<file path="src/rtl/dma_desc_writeback_if.sv">
// Completion channel from the data mover plus the AVMM write master that
// carries the descriptor write-back burst.
interface dma_desc_writeback_if;
    logic        wb_valid_i;
    logic        wb_ready_o;
    logic [31:0] wb_desc_addr_i;
    logic [31:0] wb_status_i;
    logic [31:0] wb_ctrl_i;
    logic        dma_desc_wb_write_o;
    logic [31:0] dma_desc_wb_addr_o;
    logic [3:0]  dma_desc_wb_bcount_o;
    logic [31:0] dma_desc_wb_wrdata_o;
    logic        dma_desc_wb_waitrequest_i;

    // Environment side: the data mover offers completions, memory answers with waitrequest.
    modport master (
        output wb_valid_i,
        output wb_desc_addr_i,
        output wb_status_i,
        output wb_ctrl_i,
        output dma_desc_wb_waitrequest_i,
        input  wb_ready_o,
        input  dma_desc_wb_write_o,
        input  dma_desc_wb_addr_o,
        input  dma_desc_wb_bcount_o,
        input  dma_desc_wb_wrdata_o
    );

    modport slave (
        input  wb_valid_i,
        input  wb_desc_addr_i,
        input  wb_status_i,
        input  wb_ctrl_i,
        input  dma_desc_wb_waitrequest_i,
        output wb_ready_o,
        output dma_desc_wb_write_o,
        output dma_desc_wb_addr_o,
        output dma_desc_wb_bcount_o,
        output dma_desc_wb_wrdata_o
    );
endinterface

</file>
<file path="src/rtl/dma_desc_writeback.sv">
// Descriptor write-back: writes status (word 6) then ctrl with ownership cleared
// (word 7) as a 2-beat AVMM burst, then counts the completion and pulses the IRQ.
module dma_desc_writeback #(
    parameter int OWN_BIT = 31,
    parameter int IRQ_BIT = 30,
    parameter int CNT_W   = 16
) (
    input  logic                 clk,
    input  logic                 reset,
    input  logic [31:0]          csr_control_i,
    dma_desc_writeback_if.slave  bus,
    output logic [CNT_W-1:0]     dma_desc_done_count_o,
    output logic                 dma_desc_irq_o
);

    typedef enum logic [1:0] {
        IDLE      = 2'd0,
        WR_STATUS = 2'd1,
        WR_CTRL   = 2'd2,
        DONE      = 2'd3
    } state_e;

    localparam logic [31:0] OWN_MASK = 32'h1 << OWN_BIT;

    state_e           state_q, state_d;
    logic [31:0]      addr_q, addr_d;
    logic [31:0]      data_q, data_d;
    logic [31:0]      ctrl_q, ctrl_d;
    logic [CNT_W-1:0] count_q, count_d;
    logic             ready_q, ready_d;
    logic             write;
    logic             beat_accept;
    logic             unused_inputs;

    assign write       = (state_q == WR_STATUS) || (state_q == WR_CTRL);
    assign beat_accept = write && !bus.dma_desc_wb_waitrequest_i;

    // The burst address and first beat's data are loaded straight into the output
    // registers at handshake, so they already hold the latched values on the bus.
    always_comb begin
        state_d = state_q;
        addr_d  = addr_q;
        data_d  = data_q;
        ctrl_d  = ctrl_q;
        count_d = count_q;
        unique case (state_q)
            IDLE: begin
                if (bus.wb_valid_i && ready_q) begin
                    addr_d  = {bus.wb_desc_addr_i[31:5], 5'b11000};
                    data_d  = bus.wb_status_i;
                    ctrl_d  = bus.wb_ctrl_i & ~OWN_MASK;
                    state_d = WR_STATUS;
                end
            end
            WR_STATUS: begin
                if (beat_accept) begin
                    data_d  = ctrl_q;
                    state_d = WR_CTRL;
                end
            end
            WR_CTRL: begin
                if (beat_accept) begin
                    count_d = count_q + 1'b1;
                    state_d = DONE;
                end
            end
            DONE: begin
                state_d = IDLE;
            end
            default: begin
                state_d = IDLE;
            end
        endcase
        ready_d = (state_d == IDLE);
    end

    always_ff @(posedge clk or negedge reset) begin
        if (!reset) begin
            state_q <= IDLE;
            addr_q  <= '0;
            data_q  <= '0;
            ctrl_q  <= '0;
            count_q <= '0;
            ready_q <= 1'b0;
        end else begin
            state_q <= state_d;
            addr_q  <= addr_d;
            data_q  <= data_d;
            ctrl_q  <= ctrl_d;
            count_q <= count_d;
            ready_q <= ready_d;
        end
    end

    // The IRQ enable is deliberately looked at only during DONE.
    assign dma_desc_irq_o        = (state_q == DONE) && ctrl_q[IRQ_BIT] && csr_control_i[4];
    assign dma_desc_done_count_o = count_q;

    assign bus.wb_ready_o           = ready_q;
    assign bus.dma_desc_wb_write_o  = write;
    assign bus.dma_desc_wb_addr_o   = addr_q;
    assign bus.dma_desc_wb_bcount_o = 4'h2;
    assign bus.dma_desc_wb_wrdata_o = data_q;

    assign unused_inputs = ^{csr_control_i[31:5], csr_control_i[3:0], bus.wb_desc_addr_i[4:0]};

endmodule

</file>
<file path="src/flat_wrapper.sv">
// flat-port wrapper written by rule: the top's interface ports become plain ports
module dma_desc_writeback_flat 
#(
    parameter int OWN_BIT = 31,
    parameter int IRQ_BIT = 30,
    parameter int CNT_W   = 16
)
  (clk, reset, csr_control_i, dma_desc_done_count_o, dma_desc_irq_o, bus_wb_valid_i, bus_wb_desc_addr_i, bus_wb_status_i, bus_wb_ctrl_i, bus_dma_desc_wb_waitrequest_i, bus_wb_ready_o, bus_dma_desc_wb_write_o, bus_dma_desc_wb_addr_o, bus_dma_desc_wb_bcount_o, bus_dma_desc_wb_wrdata_o);
  dma_desc_writeback_if bus_i ();
  input  logic clk;
  input  logic reset;
  input  logic [31:0] csr_control_i;
  output logic [CNT_W-1:0] dma_desc_done_count_o;
  output logic dma_desc_irq_o;
  input wire logic [$bits(bus_i.wb_valid_i)-1:0] bus_wb_valid_i;
  input wire logic [$bits(bus_i.wb_desc_addr_i)-1:0] bus_wb_desc_addr_i;
  input wire logic [$bits(bus_i.wb_status_i)-1:0] bus_wb_status_i;
  input wire logic [$bits(bus_i.wb_ctrl_i)-1:0] bus_wb_ctrl_i;
  input wire logic [$bits(bus_i.dma_desc_wb_waitrequest_i)-1:0] bus_dma_desc_wb_waitrequest_i;
  output wire logic [$bits(bus_i.wb_ready_o)-1:0] bus_wb_ready_o;
  output wire logic [$bits(bus_i.dma_desc_wb_write_o)-1:0] bus_dma_desc_wb_write_o;
  output wire logic [$bits(bus_i.dma_desc_wb_addr_o)-1:0] bus_dma_desc_wb_addr_o;
  output wire logic [$bits(bus_i.dma_desc_wb_bcount_o)-1:0] bus_dma_desc_wb_bcount_o;
  output wire logic [$bits(bus_i.dma_desc_wb_wrdata_o)-1:0] bus_dma_desc_wb_wrdata_o;
  assign bus_i.wb_valid_i = bus_wb_valid_i;
  assign bus_i.wb_desc_addr_i = bus_wb_desc_addr_i;
  assign bus_i.wb_status_i = bus_wb_status_i;
  assign bus_i.wb_ctrl_i = bus_wb_ctrl_i;
  assign bus_i.dma_desc_wb_waitrequest_i = bus_dma_desc_wb_waitrequest_i;
  assign bus_wb_ready_o = bus_i.wb_ready_o;
  assign bus_dma_desc_wb_write_o = bus_i.dma_desc_wb_write_o;
  assign bus_dma_desc_wb_addr_o = bus_i.dma_desc_wb_addr_o;
  assign bus_dma_desc_wb_bcount_o = bus_i.dma_desc_wb_bcount_o;
  assign bus_dma_desc_wb_wrdata_o = bus_i.dma_desc_wb_wrdata_o;
  dma_desc_writeback #(.OWN_BIT(OWN_BIT), .IRQ_BIT(IRQ_BIT), .CNT_W(CNT_W)) u_core (.clk(clk), .reset(reset), .csr_control_i(csr_control_i), .bus(bus_i), .dma_desc_done_count_o(dma_desc_done_count_o), .dma_desc_irq_o(dma_desc_irq_o));
endmodule
</file>
<file path="config.mk">
export PLATFORM = ihp-sg13g2
export DESIGN_NAME = dma_desc_writeback_flat
export DESIGN_NICKNAME = d
export VERILOG_FILES = /design/src/rtl/dma_desc_writeback_if.sv /design/src/rtl/dma_desc_writeback.sv /design/src/flat_wrapper.sv
export SDC_FILE = /design/constraint.sdc
export NUM_CORES = 1
export LEC_CHECK = 0
export ABC_AREA = 1
export BUFFER_PORTS_ARGS = -buffer_cell sg13g2_buf_2
export CAP_MARGIN = 10
export CORE_MARGIN = 18
export CORE_UTILIZATION = 44
export CTS_BUF_LIST = sg13g2_buf_16
export CTS_CLUSTER_SIZE = 4
export DETAILED_ROUTE_END_ITERATION = 6
export PLACE_DENSITY = 0.78
export SLEW_MARGIN = 25
export SYNTH_ARGS = -nofsm -noshare
export SYNTH_HDL_FRONTEND = slang
export SYNTH_SLANG_ARGS = --single-unit
</file>
<file path="constraint.sdc">
create_clock -name clk -period 1.34 [get_ports clk]
set_input_delay 0.067 -clock clk [delete_from_list [all_inputs] [get_ports clk]]
set_output_delay 0.067 -clock clk [all_outputs]
set_load 0.05 [all_outputs]
</file>
# [Word-level counts from Yosys, hierarchy flattened]
# Index checks and enable logic that the tools add are counted.
[classes] reduce_logical=12 mux=7 n_eq_ne=5 addsub=1
[op_table] operator="$mux W32" count=2
[op_table] operator="$pmux W32 S2" count=1
[op_table] operator="$add A16 B1 Y16 const B" count=1
[op_table] operator="$pmux W2 S4" count=1
[op_table] operator="$mux W2" count=3
[op_table] operator="$eq A2 B2 Y1 const B" count=2
[op_table] operator="$logic_and A1 B1 Y1" count=4
[op_table] operator="$logic_not A2 Y1" count=2
[op_table] operator="$ne A2 B1 Y1 const B" count=2
[op_table] operator="$reduce_and A2 Y1" count=2
[op_table] operator="$reduce_and A3 Y1" count=1
[op_table] operator="$eq A2 B1 Y1 const B" count=1
[op_table] operator="$reduce_bool A2 Y1" count=1
[op_table] operator="$logic_not A1 Y1" count=1
[op_table] operator="$logic_or A1 B1 Y1" count=1
[word_totals] output_inout_bits=87 wordCells=31 ff_bits=111

# [Logic depth before layout (Yosys ltp)]
# Gate-level depths: netlist of run 1.
[logic_depth] depth_word=6 mapped_depth=11 depth_no_buf=11

# [Least setup slack after synthesis of run 1]
# No wires, ideal clock.
[synth_path] path_kind="register -> register" startpoint="register u_core.count_q[0] (netlist: u_core.dma_desc_done_count_o[0])" endpoint="register u_core.count_q[15] (netlist: u_core.dma_desc_done_count_o[15])" setup_slack_ns=-0.166 required_ns=1.211 stages_incl_launch_ff=9 synth_period_minus_slack_ns=1.506 path_buffers=0 arrival_time_ns=1.377 setup_time_ns=0.129 path_cell_list="dfrbpq_1 nand2_1 nor2_1 nand3_1 nor3_2 nand4_1 nor3_2 nand3_1 xnor2_1"
[synth_between] elab_chain_len=1
[synth_rtl] element="start: declaration" line="dma_desc_writeback.sv:29" text="logic [CNT_W-1:0] count_q, count_d;"
[synth_rtl] element="start signal: assignment" line="dma_desc_writeback.sv:90" text="count_q <= count_d;"
[synth_rtl] element="$add A16 B1 Y16" line="dma_desc_writeback.sv:63" text="count_d = count_q + 1'b1;"
# No other way between the ends.
# A chain may end at the register's enable or synchronous reset.

# [Worst setup path after layout of run 1]
[layout_path] startpoint="register u_core.count_q[2] (netlist: u_core.dma_desc_done_count_o[2])" endpoint="register u_core.count_q[12] (netlist: u_core.dma_desc_done_count_o[12])"
# Same word-level chain as after synthesis.

==> key figures, run 1 <==
Floorplanning
  • Initial Util: 0.450
  • Core Box Area: 18700 sq um
  • Die Y: 174 um
  • IO Count: 219
  • Die W: 174 um
  • Placement Rows: 36
  • Num tapcells: 0
  • Die area: 30400 sq um

Yosys
  • Syn avg cell area: 18.5 sq um
  • Sequential fraction of the synthesis area: 0.639
  • XOR/XNOR share of the synthesized area: 0.0172
  • Synthesized flop and latch total: 110
  • Ranking of synthesized cells by area: dfrbpq_1, a21oi_1, mux2_1, nor2_1, o21ai_1
  • Most common flop cell mapped by yosys: dfrbpq_1
  • Largest family of logic cells by synthesized area: simple AND/OR/NAND/NOR gates
  • Yosys top cell by area: dfrbpq_1
  • Top-count cell post-synth: dfrbpq_1
  • Gate Count Post-Synth: 455
  • Yosys top cell area share: 0.639
  • Post-synthesis simple-gate area fraction: 0.118
  • Post-synthesis mux area share: 0.0581
  • Compound-gate portion of the synthesized area: 0.108
  • Synthesized cell area: 8430 sq um
  • YS warnings: 1
  • Netlist cell types: 22
  • Top cells by count, synth: dfrbpq_1, nor2_1, a21oi_1

Pwr
  • Share of power burned in registers: 0.476
  • Share of power burned in combinational logic: 0.323
  • Pwr Total: 14.0 mW
  • Net Sw Frac: 0.314
  • Max VDD drop: 15.7 mV
  • Pwr/cell area: 1240 nW/um^2
  • Leakage: 551 nW
  • Clock network power share: 0.201
  • Switch Pwr: 4.41 mW
  • Power Internal: 9.63 mW

Outcome
  • Failing checks: fanout limit
  • Status: finished with violations

Placed design
  • Post-DP HPWL: 15200 um
  • Placement Cell Area: 10300 sq um
  • Port Buffers: 174
  • Placed insts: 666
  • Pre-CTS WS: 0.0417 ns
  • Placer Congestion: 0.579

Worst setup path
  • WP data arrival: 1.40 ns
  • Kind of critical path: flip-flop to flip-flop
  • CP startpoint: u_core.dma_desc_done_count_o[2]
  • Critical Path Fanout Max: 4
  • CP required: 1.43 ns
  • Crit end category: flip-flop
  • CP Launch Type: flip-flop
  • R2R Path Start: u_core.dma_desc_done_count_o[2]

Clock tree
  • CTS Buf Count: 17
  • Worst-Skew Late Latency: 0.21 ns
  • H-Tree Depth: 4
  • Hold buffer count at CTS: 0
  • Sink Count: 110
  • Clk root buf: buf_16
  • Worst-path clk slew: 0.03 ns
  • Clock Path Buffers: 2
  • CTS tree: done

Routing
  • Per-cell routed wire length: 26.4 um
  • First DRT Iteration DRCs: 132
  • DRT antenna net count: 0
  • Vias per cell: 5.41
  • Vias: 3832
  • Final wirelength: 18700 um
  • DR pass1 iterations: 4
  • DRC Markers: 0

Flow run
  • Max cap viols: 0

Global routing
  • GR Util All Layers: 0.0830
  • Vias in the first global route: 4132
  • Total grt overflow: 0
  • Initial antenna violation count: 0
  • Largest net degree at the start of global routing: 17
  • First-pass GRT wire length: 28700 um

STA
  • RSZ-0062 raised after global routing: true
  • Final WS setup: 0.0249 ns
  • Hold WS: 0.0277 ns
  • Slew margin rel.: 0.905
  • Final Hold Fails: 0
  • Minimum clock period: 1.32 ns
  • Worst-Margin Slew: 0.238 ns
  • Max-slew violations: 0
  • Final setup violating endpoints: 0
  • Setup Skew: 0.00428 ns
  • Final worst-path cycle share: 0.981
  • Max-fanout violation count: 1
  • Fmax: 760 MHz

Hold path
  • Hold WC Path Type: input port to flip-flop
  • HP Start: bus_wb_status_i[31]

Cells and area
  • Reg area: 5400 sq um
  • Area taken by multi-input logic gates: 2550 sq um
  • Filler cells: 961
  • Finished Layout Cells: 708
  • # diodes: 0
  • Design area: 11300 sq um
  • Share of post-route cells with drive strength above 1: 0.311
  • Nets: 827
  • Syn-to-layout area delta: 33.7%
==> worst paths after layout <==
path                                                       end  slack [ns]  cells past startpoint
setup reg to reg              u_core.dma_desc_done_count_o[12]        0.02                      8
hold / removal             u_core.bus.dma_desc_wb_wrdata_o[31]        0.03                      3
hold reg to reg               u_core.dma_desc_done_count_o[15]        0.29                      1
max in group asynchronous                     u_core.ctrl_q[5]        0.77                      3
min in group asynchronous  u_core.bus.dma_desc_wb_wrdata_o[21]        0.20                      2
setup / recovery              u_core.dma_desc_done_count_o[12]        0.02                      8
==> cell type report <==
type / instances / area share
clock buffers: 17 / 0.0684
repair buffers: 249 / 0.193
flip-flops and latches: 110 / 0.479
multi-input cells: 266 / 0.227
inverters: 44 / 0.0220
tie cells: 7 / 0.00451
clock inverters: 15 / 0.00724
==> critical path: stages, from the launching register on <==
cell and delay [ns]:
dfrbpq_2 0.18, nand2_2 0.05, nor2_2 0.07, nand3_1 0.13, nor3_2 0.13, nand4_1 0.19, nor3_2 0.20, buf_2 0.13
xor2_1 0.10
==> through the flow <==
stage | util | TNS, ns
after global placement | 0.552 | 0
after detailed placement | 0.552 | 0
after global routing | 0.602 | -0.320
after CTS | 0.597 | 0
after floorplan | - | -0.0505
final | 0.602 | 0
==> layout by cell type (no fill, tap or decap), types with 2 or more instances in the layout <==
| cell type | Yosys | routed |
|---|---|---|
| o21ai_1 | 34 | 34 |
| nand2_2 | 0 | 3 |
| nand4_1 | 2 | 2 |
| mux2_1 | 27 | 27 |
| nand2_1 | 40 | 37 |
| nand3_1 | 6 | 6 |
| nand2b_1 | 4 | 4 |
| nor2_2 | 2 | 3 |
| dfrbpq_1 | 110 | 106 |
| a21oi_1 | 66 | 66 |
| nor2_1 | 67 | 66 |
| buf_2 | 0 | 185 |
| xnor2_1 | 7 | 7 |
| inv_1 | 41 | 56 |
| nor3_2 | 2 | 2 |
| dfrbpq_2 | 0 | 4 |
| buf_16 | 0 | 17 |
| inv_2 | 2 | 2 |
| nor2b_1 | 4 | 4 |
| tielo | 1 | 6 |
| buf_1 | 33 | 61 |
| buf_4 | 0 | 2 |
| xor2_1 | 3 | 3 |
==> routing by layer <==
layer	global-route usage	wire length [um]	up-vias
Metal1	-	-	2030
Metal4	0	231	0
Metal3	0.132	8340	45
Metal2	0.209	10200	1757
Metal5	0	0	-
==> cells by family after synthesis <==
| kind of cell | after synthesis |
|---|---|
| mux | 27 |
| buf+inv | 77 |
| other cells | 2 |
| xor+xnor | 10 |
| compound gates | 100 |
| flops | 110 |
| simple gates | 129 |
==> state kept, by name, indices dropped and copies added (netlist names) <==
name,cells
u_core.bus.dma_desc_wb_addr_o,28
u_core.bus.wb_ready_o,1
u_core.state_q,2
u_core.ctrl_q,31
u_core.dma_desc_done_count_o,16
u_core.bus.dma_desc_wb_wrdata_o,32
==> repair_timing <==
action | CTS | global route
gates resized for setup | 0 | 3
pin swaps | 1 | 6
setup buffers | 0 | 10
setup endpoints to repair | 1 | 9
==> power groups by stage <==
stage          Sequential, mW  Combinational [mW]  Clock (mW)
2_1_floorplan            8.17                1.50           0
3_3_place_gp             6.68                4.38           0
3_5_place_dp             6.74                4.49           0
4_1_cts                  6.72                4.52        2.86
5_1_grt                  6.77                4.90        2.97
6_report                 6.68                4.53        2.82
No activity file was read; power rests on OpenSTA's default activity.
==> run 2: changes to the inputs <==
- CORE_UTILIZATION: 44 -> 45
- CTS_BUF_LIST: sg13g2_buf_16 -> sg13g2_buf_4
- PLACE_DENSITY: 0.78 -> 0.8
==> key figures, run 2 (synthesized netlist as in run 1, its figures left out) <==
Outcome
  • Status: finished with violations
  • Failing checks: fanout limit

STA
  • Fmax: 765 MHz (+0.60%)
  • Slew margin rel.: 0.898 (-0.00681)
  • Max-slew violations: 0 (unchanged)
  • Worst-Margin Slew: 0.255 ns (+0.0171 ns)
  • Setup Skew: 0.00746 ns (+0.00318 ns)
  • Hold WS: 0.0212 ns (-0.00650 ns)
  • Final WS setup: 0.0327 ns (+0.00788 ns)
  • Final Hold Fails: 0 (unchanged)
  • Setup TNS: 0 ns (unchanged)
  • Final worst-path cycle share: 0.976 (-0.00588)
  • Minimum clock period: 1.31 ns (-0.00788 ns)
  • RSZ-0062 raised after global routing: true
  • Max-fanout violation count: 1 (unchanged)
  • Final setup violating endpoints: 0 (unchanged)

Routing
  • First DRT Iteration DRCs: 207 (+57%)
  • DRT antenna net count: 0 (unchanged)
  • Vias: 4222 (+10%)
  • Vias per cell: 5.30 (-2.1%)
  • Per-cell routed wire length: 26.1 um (-1.3%)
  • Final wirelength: 20800 um (+11%)
  • DR pass1 iterations: 4 (unchanged)
  • DRC Markers: 0 (unchanged)

Floorplanning
  • Die Y: 173 um (-0.89%)
  • Die W: 173 um (-0.89%)
  • Initial Util: 0.468 (+0.0177)
  • Die area: 29900 sq um (-1.8%)
  • IO Count: 219 (unchanged)
  • Core Box Area: 18000 sq um (-3.8%)
  • Placement Rows: 35 (-2.8%)
  • Num tapcells: 0 (unchanged)

Global routing
  • Total grt overflow: 0 (unchanged)
  • First-pass GRT wire length: 31400 um (+9.4%)
  • Vias in the first global route: 4289 (+3.8%)
  • Largest net degree at the start of global routing: 17 (unchanged)
  • GR Util All Layers: 0.0922 (+0.00926)
  • Initial antenna violation count: 0 (unchanged)

Cells and area
  • # diodes: 0 (unchanged)
  • Syn-to-layout area delta: 44.9%
  • Final core occ: 0.677 (+0.0757)
  • Nets: 916 (+11%)
  • Filler cells: 837 (-13%)
  • Share of post-route cells with drive strength above 1: 0.270 (-0.0410)
  • Finished Layout Cells: 797 (+13%)
  • Commonest non-fill, non-tap cell in the layout: buf_2
  • Reg area: 5400 sq um (unchanged)
  • Design area: 12200 sq um (+8.3%)
  • Most frequent cells in the layout: buf_2, dfrbpq_1, dlygate4sd3_1
  • Area taken by multi-input logic gates: 2560 sq um (+0.28%)
  • Largest register FFs: 32 (unchanged)

Pwr
  • Pwr Total: 12.7 mW (-9.6%)
  • Leakage: 463 nW (-16%)
  • Max VDD drop: 14.1 mV (-10%)
  • Pwr/cell area: 1040 nW/um^2 (-17%)

Worst setup path
  • Critical Path Fanout Max: 4 (unchanged)
  • Top delay family on crit path: simple AND/OR/NAND/NOR gates
  • Slowest stage delay, CP: 0.20 ns (about the same)
  • CP max-delay cell: dfrbpq_2
  • CP Launch Type: flip-flop
  • Kind of critical path: flip-flop to flip-flop
  • Crit end category: flip-flop
  • CP required: 1.51 ns (+0.08 ns)
  • Worst path bufs/invs: 1 (unchanged)
  • Most Frequent Cell on Critical Path: nor3_2
  • WP data arrival: 1.48 ns (+0.08 ns)
  • Sequence of cells on the critical path: nand2_2 > nor2_2 > nand3_1 > nor3_2 > nand4_1 > nor3_2 > buf_2 > xor2_1

Placed design
  • Placer Congestion: 0.554 (-4.3%)
  • Pre-CTS WS: 0.0606 ns (+0.0189 ns)
  • Post-DP HPWL: 15200 um (-0.16%)
  • Placement Cell Area: 10300 sq um (-0.21%)
  • Port Buffers: 174 (unchanged)
  • Placed insts: 666 (unchanged)

Clock tree
  • CTS Buf Count: 17 (unchanged)
  • Worst-Skew Late Latency: 0.30 ns (+0.09 ns)
  • CTS tree: done
  • H-Tree Depth: 4 (unchanged)
  • Sink Count: 110 (unchanged)
  • Clk root buf: buf_4
  • Worst-path clk slew: 0.05 ns (+0.02 ns)
  • Clock Path Buffers: 2 (unchanged)

Hold path
  • Hold WC Path Type: input port to flip-flop

Flow run
  • Max cap viols: 0 (unchanged)
==> run 2: where the power goes <==
group | internal, mW | switching, mW
Sequential | 6.26 | 0.418
Clock | 0.500 | 0.734
Combinational | 1.64 | 3.13
==> run 2: worst register-to-register path, stage by stage (launching register included) <==
cell	delay, ns
dfrbpq_2	0.20
nand2_2	0.06
nor2_2	0.08
nand3_1	0.12
nor3_2	0.14
nand4_1	0.17
nor3_2	0.18
buf_2	0.13
xor2_1	0.10
==> run 2: layout make-up <==
cell class / instances / area share
Clock buffer: 17 / 0.0202
Sequential cell: 110 / 0.442
Inverter: 44 / 0.0204
Multi-Input combinational cell: 266 / 0.210
Clock inverter: 15 / 0.00668
Tie cell: 7 / 0.00416
Timing Repair Buffer: 338 / 0.297
==> run 2: worst paths after layout <==
| path | start | endpoint | depth (start not counted) | slack, ns |
|---|---|---|---|---|
| max | u_core.dma_desc_done_count_o[3] | u_core.dma_desc_done_count_o[12] | 8 | 0.03 |
| min in group asynchronous | reset | u_core.bus.dma_desc_wb_addr_o[17] | 2 | 0.40 |
| max reg2reg | u_core.dma_desc_done_count_o[3] | u_core.dma_desc_done_count_o[12] | 8 | 0.03 |
| min reg2reg | u_core.dma_desc_done_count_o[15] | u_core.dma_desc_done_count_o[15] | 1 | 0.29 |
| max in group asynchronous | reset | u_core.bus.dma_desc_wb_addr_o[14] | 4 | 0.46 |
| min | bus_wb_status_i[7] | u_core.bus.dma_desc_wb_wrdata_o[7] | 3 | 0.02 |
==> run 2: repair_timing <==
action / 4_1_cts / 5_1_grt
hold buffers: 84 / 5
resized for setup: 2 / 5
gates cloned: 0 / 0
pin swaps: 0 / 6
setup buffers: 0 / 10
setup endpoints to repair: 1 / 6
hold endpoints to repair: 85 / 5
==> run 2: routing by layer <==
layer / global-route usage / vias up / wire length, um
Metal5: 0 / - / 0
Metal4: 0.00314 / 0 / 553
Metal3: 0.127 / 84 / 8100
Metal2: 0.255 / 1926 / 12100
Metal1: - / 2212 / -
==> run 3: changes to the inputs <==
- ABC_AREA: 1 -> unset
==> key figures, run 3 <==
Global routing
  • First-pass GRT wire length: 27800 um (-12%)
  • GR Util All Layers: 0.0820 (-0.0102)
  • Total grt overflow: 0 (unchanged)
  • Vias in the first global route: 3795 (-12%)
  • Largest net degree at the start of global routing: 17 (unchanged)
  • Initial antenna violation count: 0 (unchanged)

STA
  • RSZ-0062 raised after global routing: false
  • Setup TNS: 0 ns (unchanged)
  • Minimum clock period: 1.20 ns (-0.110 ns)
  • Fmax: 835 MHz (+9.2%)
  • Setup Skew: 0.00536 ns (-0.00210 ns)
  • Final setup violating endpoints: 0 (unchanged)
  • Max-fanout violation count: 1 (unchanged)
  • Final Hold Fails: 0 (unchanged)
  • Worst-Margin Slew: 0.253 ns (-0.00141 ns)
  • Max-slew violations: 0 (unchanged)
  • Final worst-path cycle share: 0.893 (-0.0822)
  • Slew margin rel.: 0.899 (about the same)

Yosys
  • Yosys top cell by area: dfrbpq_1
  • XOR/XNOR share of the synthesized area: 0.0275 (+0.0103)
  • Syn avg cell area: 27.2 sq um (+47%)
  • YS warnings: 1 (unchanged)
  • Compound-gate portion of the synthesized area: 0.00430 (-0.103)
  • Top-count cell post-synth: mux2_1
  • Sequential fraction of the synthesis area: 0.638 (-0.000824)
  • Most common flop cell mapped by yosys: dfrbpq_1
  • Synthesized cell area: 8440 sq um (+0.13%)
  • Post-synthesis mux area share: 0.258 (+0.200)
  • Synthesized flop and latch total: 110 (unchanged)
  • Ranking of synthesized cells by area: dfrbpq_1, mux2_1, xnor2_1, buf_2, buf_8
  • Netlist cell types: 25 (+14%)
  • Yosys top cell area share: 0.638 (-0.000824)
  • Gate Count Post-Synth: 310 (-32%)
  • Top cells by count, synth: mux2_1, dfrbpq_1, xnor2_1
  • Largest family of logic cells by synthesized area: multiplexers
  • Post-synthesis simple-gate area fraction: 0.0376 (-0.0807)

Routing
  • DRC Markers: 0 (unchanged)
  • Per-cell routed wire length: 30.2 um (+16%)
  • First DRT Iteration DRCs: 98 (-53%)
  • DR pass1 iterations: 4 (unchanged)
  • DRT antenna net count: 0 (unchanged)
  • Vias per cell: 5.44 (+2.7%)
  • Vias: 3264 (-23%)
  • Final wirelength: 18100 um (-13%)

Worst setup path
  • Kind of critical path: flip-flop to primary output
  • Crit end category: primary output
  • CP Launch Type: flip-flop
  • CP required: 1.27 ns (-0.24 ns)
  • Critical Path Fanout Max: 8 (+4)
  • WP data arrival: 1.13 ns (-0.35 ns)

Floorplanning
  • Die Y: 173 um (about the same)
  • Num tapcells: 0 (unchanged)
  • Placement Rows: 35 (unchanged)
  • Die W: 173 um (about the same)
  • Initial Util: 0.468 (+0.000604)
  • Core Box Area: 18000 sq um (unchanged)
  • IO Count: 219 (unchanged)
  • Die area: 29900 sq um (+0.10%)

Pwr
  • Switch Pwr: 3.97 mW (-7.4%)
  • Share of power burned in combinational logic: 0.379 (+0.003)
  • Clock network power share: 0.086 (-0.011)
  • Share of power burned in registers: 0.535 (+0.009)
  • Power Internal: 9.14 mW (+8.9%)
  • Max VDD drop: 14.7 mV (+4.2%)
  • Pwr Total: 13.1 mW (+3.4%)
  • Pwr/cell area: 1140 nW/um^2 (+9.5%)
  • Leakage: 514 nW (+11%)
  • Net Sw Frac: 0.303 (-0.0352)

Cells and area
  • Commonest non-fill, non-tap cell in the layout: buf_2
  • Area taken by multi-input logic gates: 2760 sq um (+7.9%)
  • Final core occ: 0.640 (-0.0377)
  • Share of post-route cells with drive strength above 1: 0.348 (+0.0786)
  • Most frequent cells in the layout: buf_2, mux2_1, dfrbpq_1
  • Reg area: 5390 sq um (-0.13%)
  • Filler cells: 802 (-4.2%)
  • Nets: 732 (-20%)
  • Syn-to-layout area delta: 36.6%
  • Largest register FFs: 32 (unchanged)
  • # diodes: 0 (unchanged)

Clock tree
  • H-Tree Depth: 4 (unchanged)
  • Sink Count: 110 (unchanged)
  • Worst-path clk slew: 0.05 ns (about the same)
  • Clk root buf: buf_4
  • CTS Buf Count: 17 (unchanged)
  • CTS tree: done
  • Worst-Skew Late Latency: 0.29 ns (about the same)
  • Clock Path Buffers: 2 (unchanged)
  • Total of cells resized after clock tree synthesis: 0 (-2)

Outcome
  • Failing checks: fanout limit
  • Status: finished with violations

Placed design
  • Post-DP HPWL: 13800 um (-9.1%)
  • Placer Congestion: 0.594 (+7.2%)
  • Port Buffers: 174 (unchanged)

Hold path
  • Hold WC Path Type: input port to flip-flop

Flow run
  • Max cap viols: 0 (unchanged)
run 3: logic make-up after synthesis:
group / count (synthesis)
other cells: 2
flops: 110
xor+xnor: 16
mux: 120
buf+inv: 27
compound gates: 4
simple gates: 31
run 3: cell type report:
cell class              instances  area share
clock buffers                  17      0.0214
clock inverters                 2    0.000944
inverters                       3     0.00142
multi-input cells             171       0.240
flip-flops and latches        110       0.467
tie cells                       7     0.00440
repair buffers                290       0.265
run 3: worst paths after layout:
path | from | endpoint | slack [ns] | cells past startpoint
worst max-delay path | u_core.state_q[1] | bus_dma_desc_wb_write_o | 0.14 | 4
worst min-delay path | bus_wb_status_i[22] | u_core.bus.dma_desc_wb_wrdata_o[22] | 0.05 | 3
worst max register to register | u_core.state_q[1] | u_core.bus.dma_desc_wb_wrdata_o[2] | 0.17 | 5
worst min register to register | u_core.dma_desc_done_count_o[15] | u_core.dma_desc_done_count_o[15] | 0.29 | 1
max in group asynchronous | reset | u_core.bus.dma_desc_wb_wrdata_o[26] | 0.48 | 4
min in group asynchronous | reset | u_core.bus.dma_desc_wb_addr_o[11] | 0.39 | 2
run 3: layer usage:
metal,GRT usage,wire [um]
Metal2,0.208,10200
Metal4,0,120
Metal3,0.129,7830
Metal5,0,0
run 3: through the flow:
stage / hold WS, ns / area [sq um] / std cells / setup WS, ns
CTS: 0.0206 / 11500 / 599 / 0.104
finish: 0.0521 / 11500 / 600 / 0.143
global placement: 0.245 / 10300 / 519 / 0.196
global route: 0.0239 / 11500 / 600 / 0.00111
floorplan: 0.150 / 8480 / 315 / 0.172
detailed placement: 0.249 / 10300 / 519 / 0.161
run 3: power by group through the flow:
| stage | Combinational [mW] | Clock (mW) | Sequential [mW] |
|---|---|---|---|
| after global placement | 4.82 | 0 | 7.03 |
| after CTS | 5.01 | 1.17 | 7.02 |
| after detailed placement | 4.89 | 0 | 7.08 |
| after global routing | 5.25 | 1.27 | 7.15 |
| final | 4.97 | 1.13 | 7.02 |
| after floorplan | 1.99 | 0 | 8.53 |
run 3: critical path, cell delays in order, from the launching register on:
cell      delay, ns
dfrbpq_1       0.22
nand2b_1       0.13
buf_1          0.21
nand2_1        0.12
buf_2          0.16
run 3: what timing repair did:
action	4_1_cts	5_1_grt
hold buffers	61	1
hold endpoints to repair	60	2
setup buffers	0	0
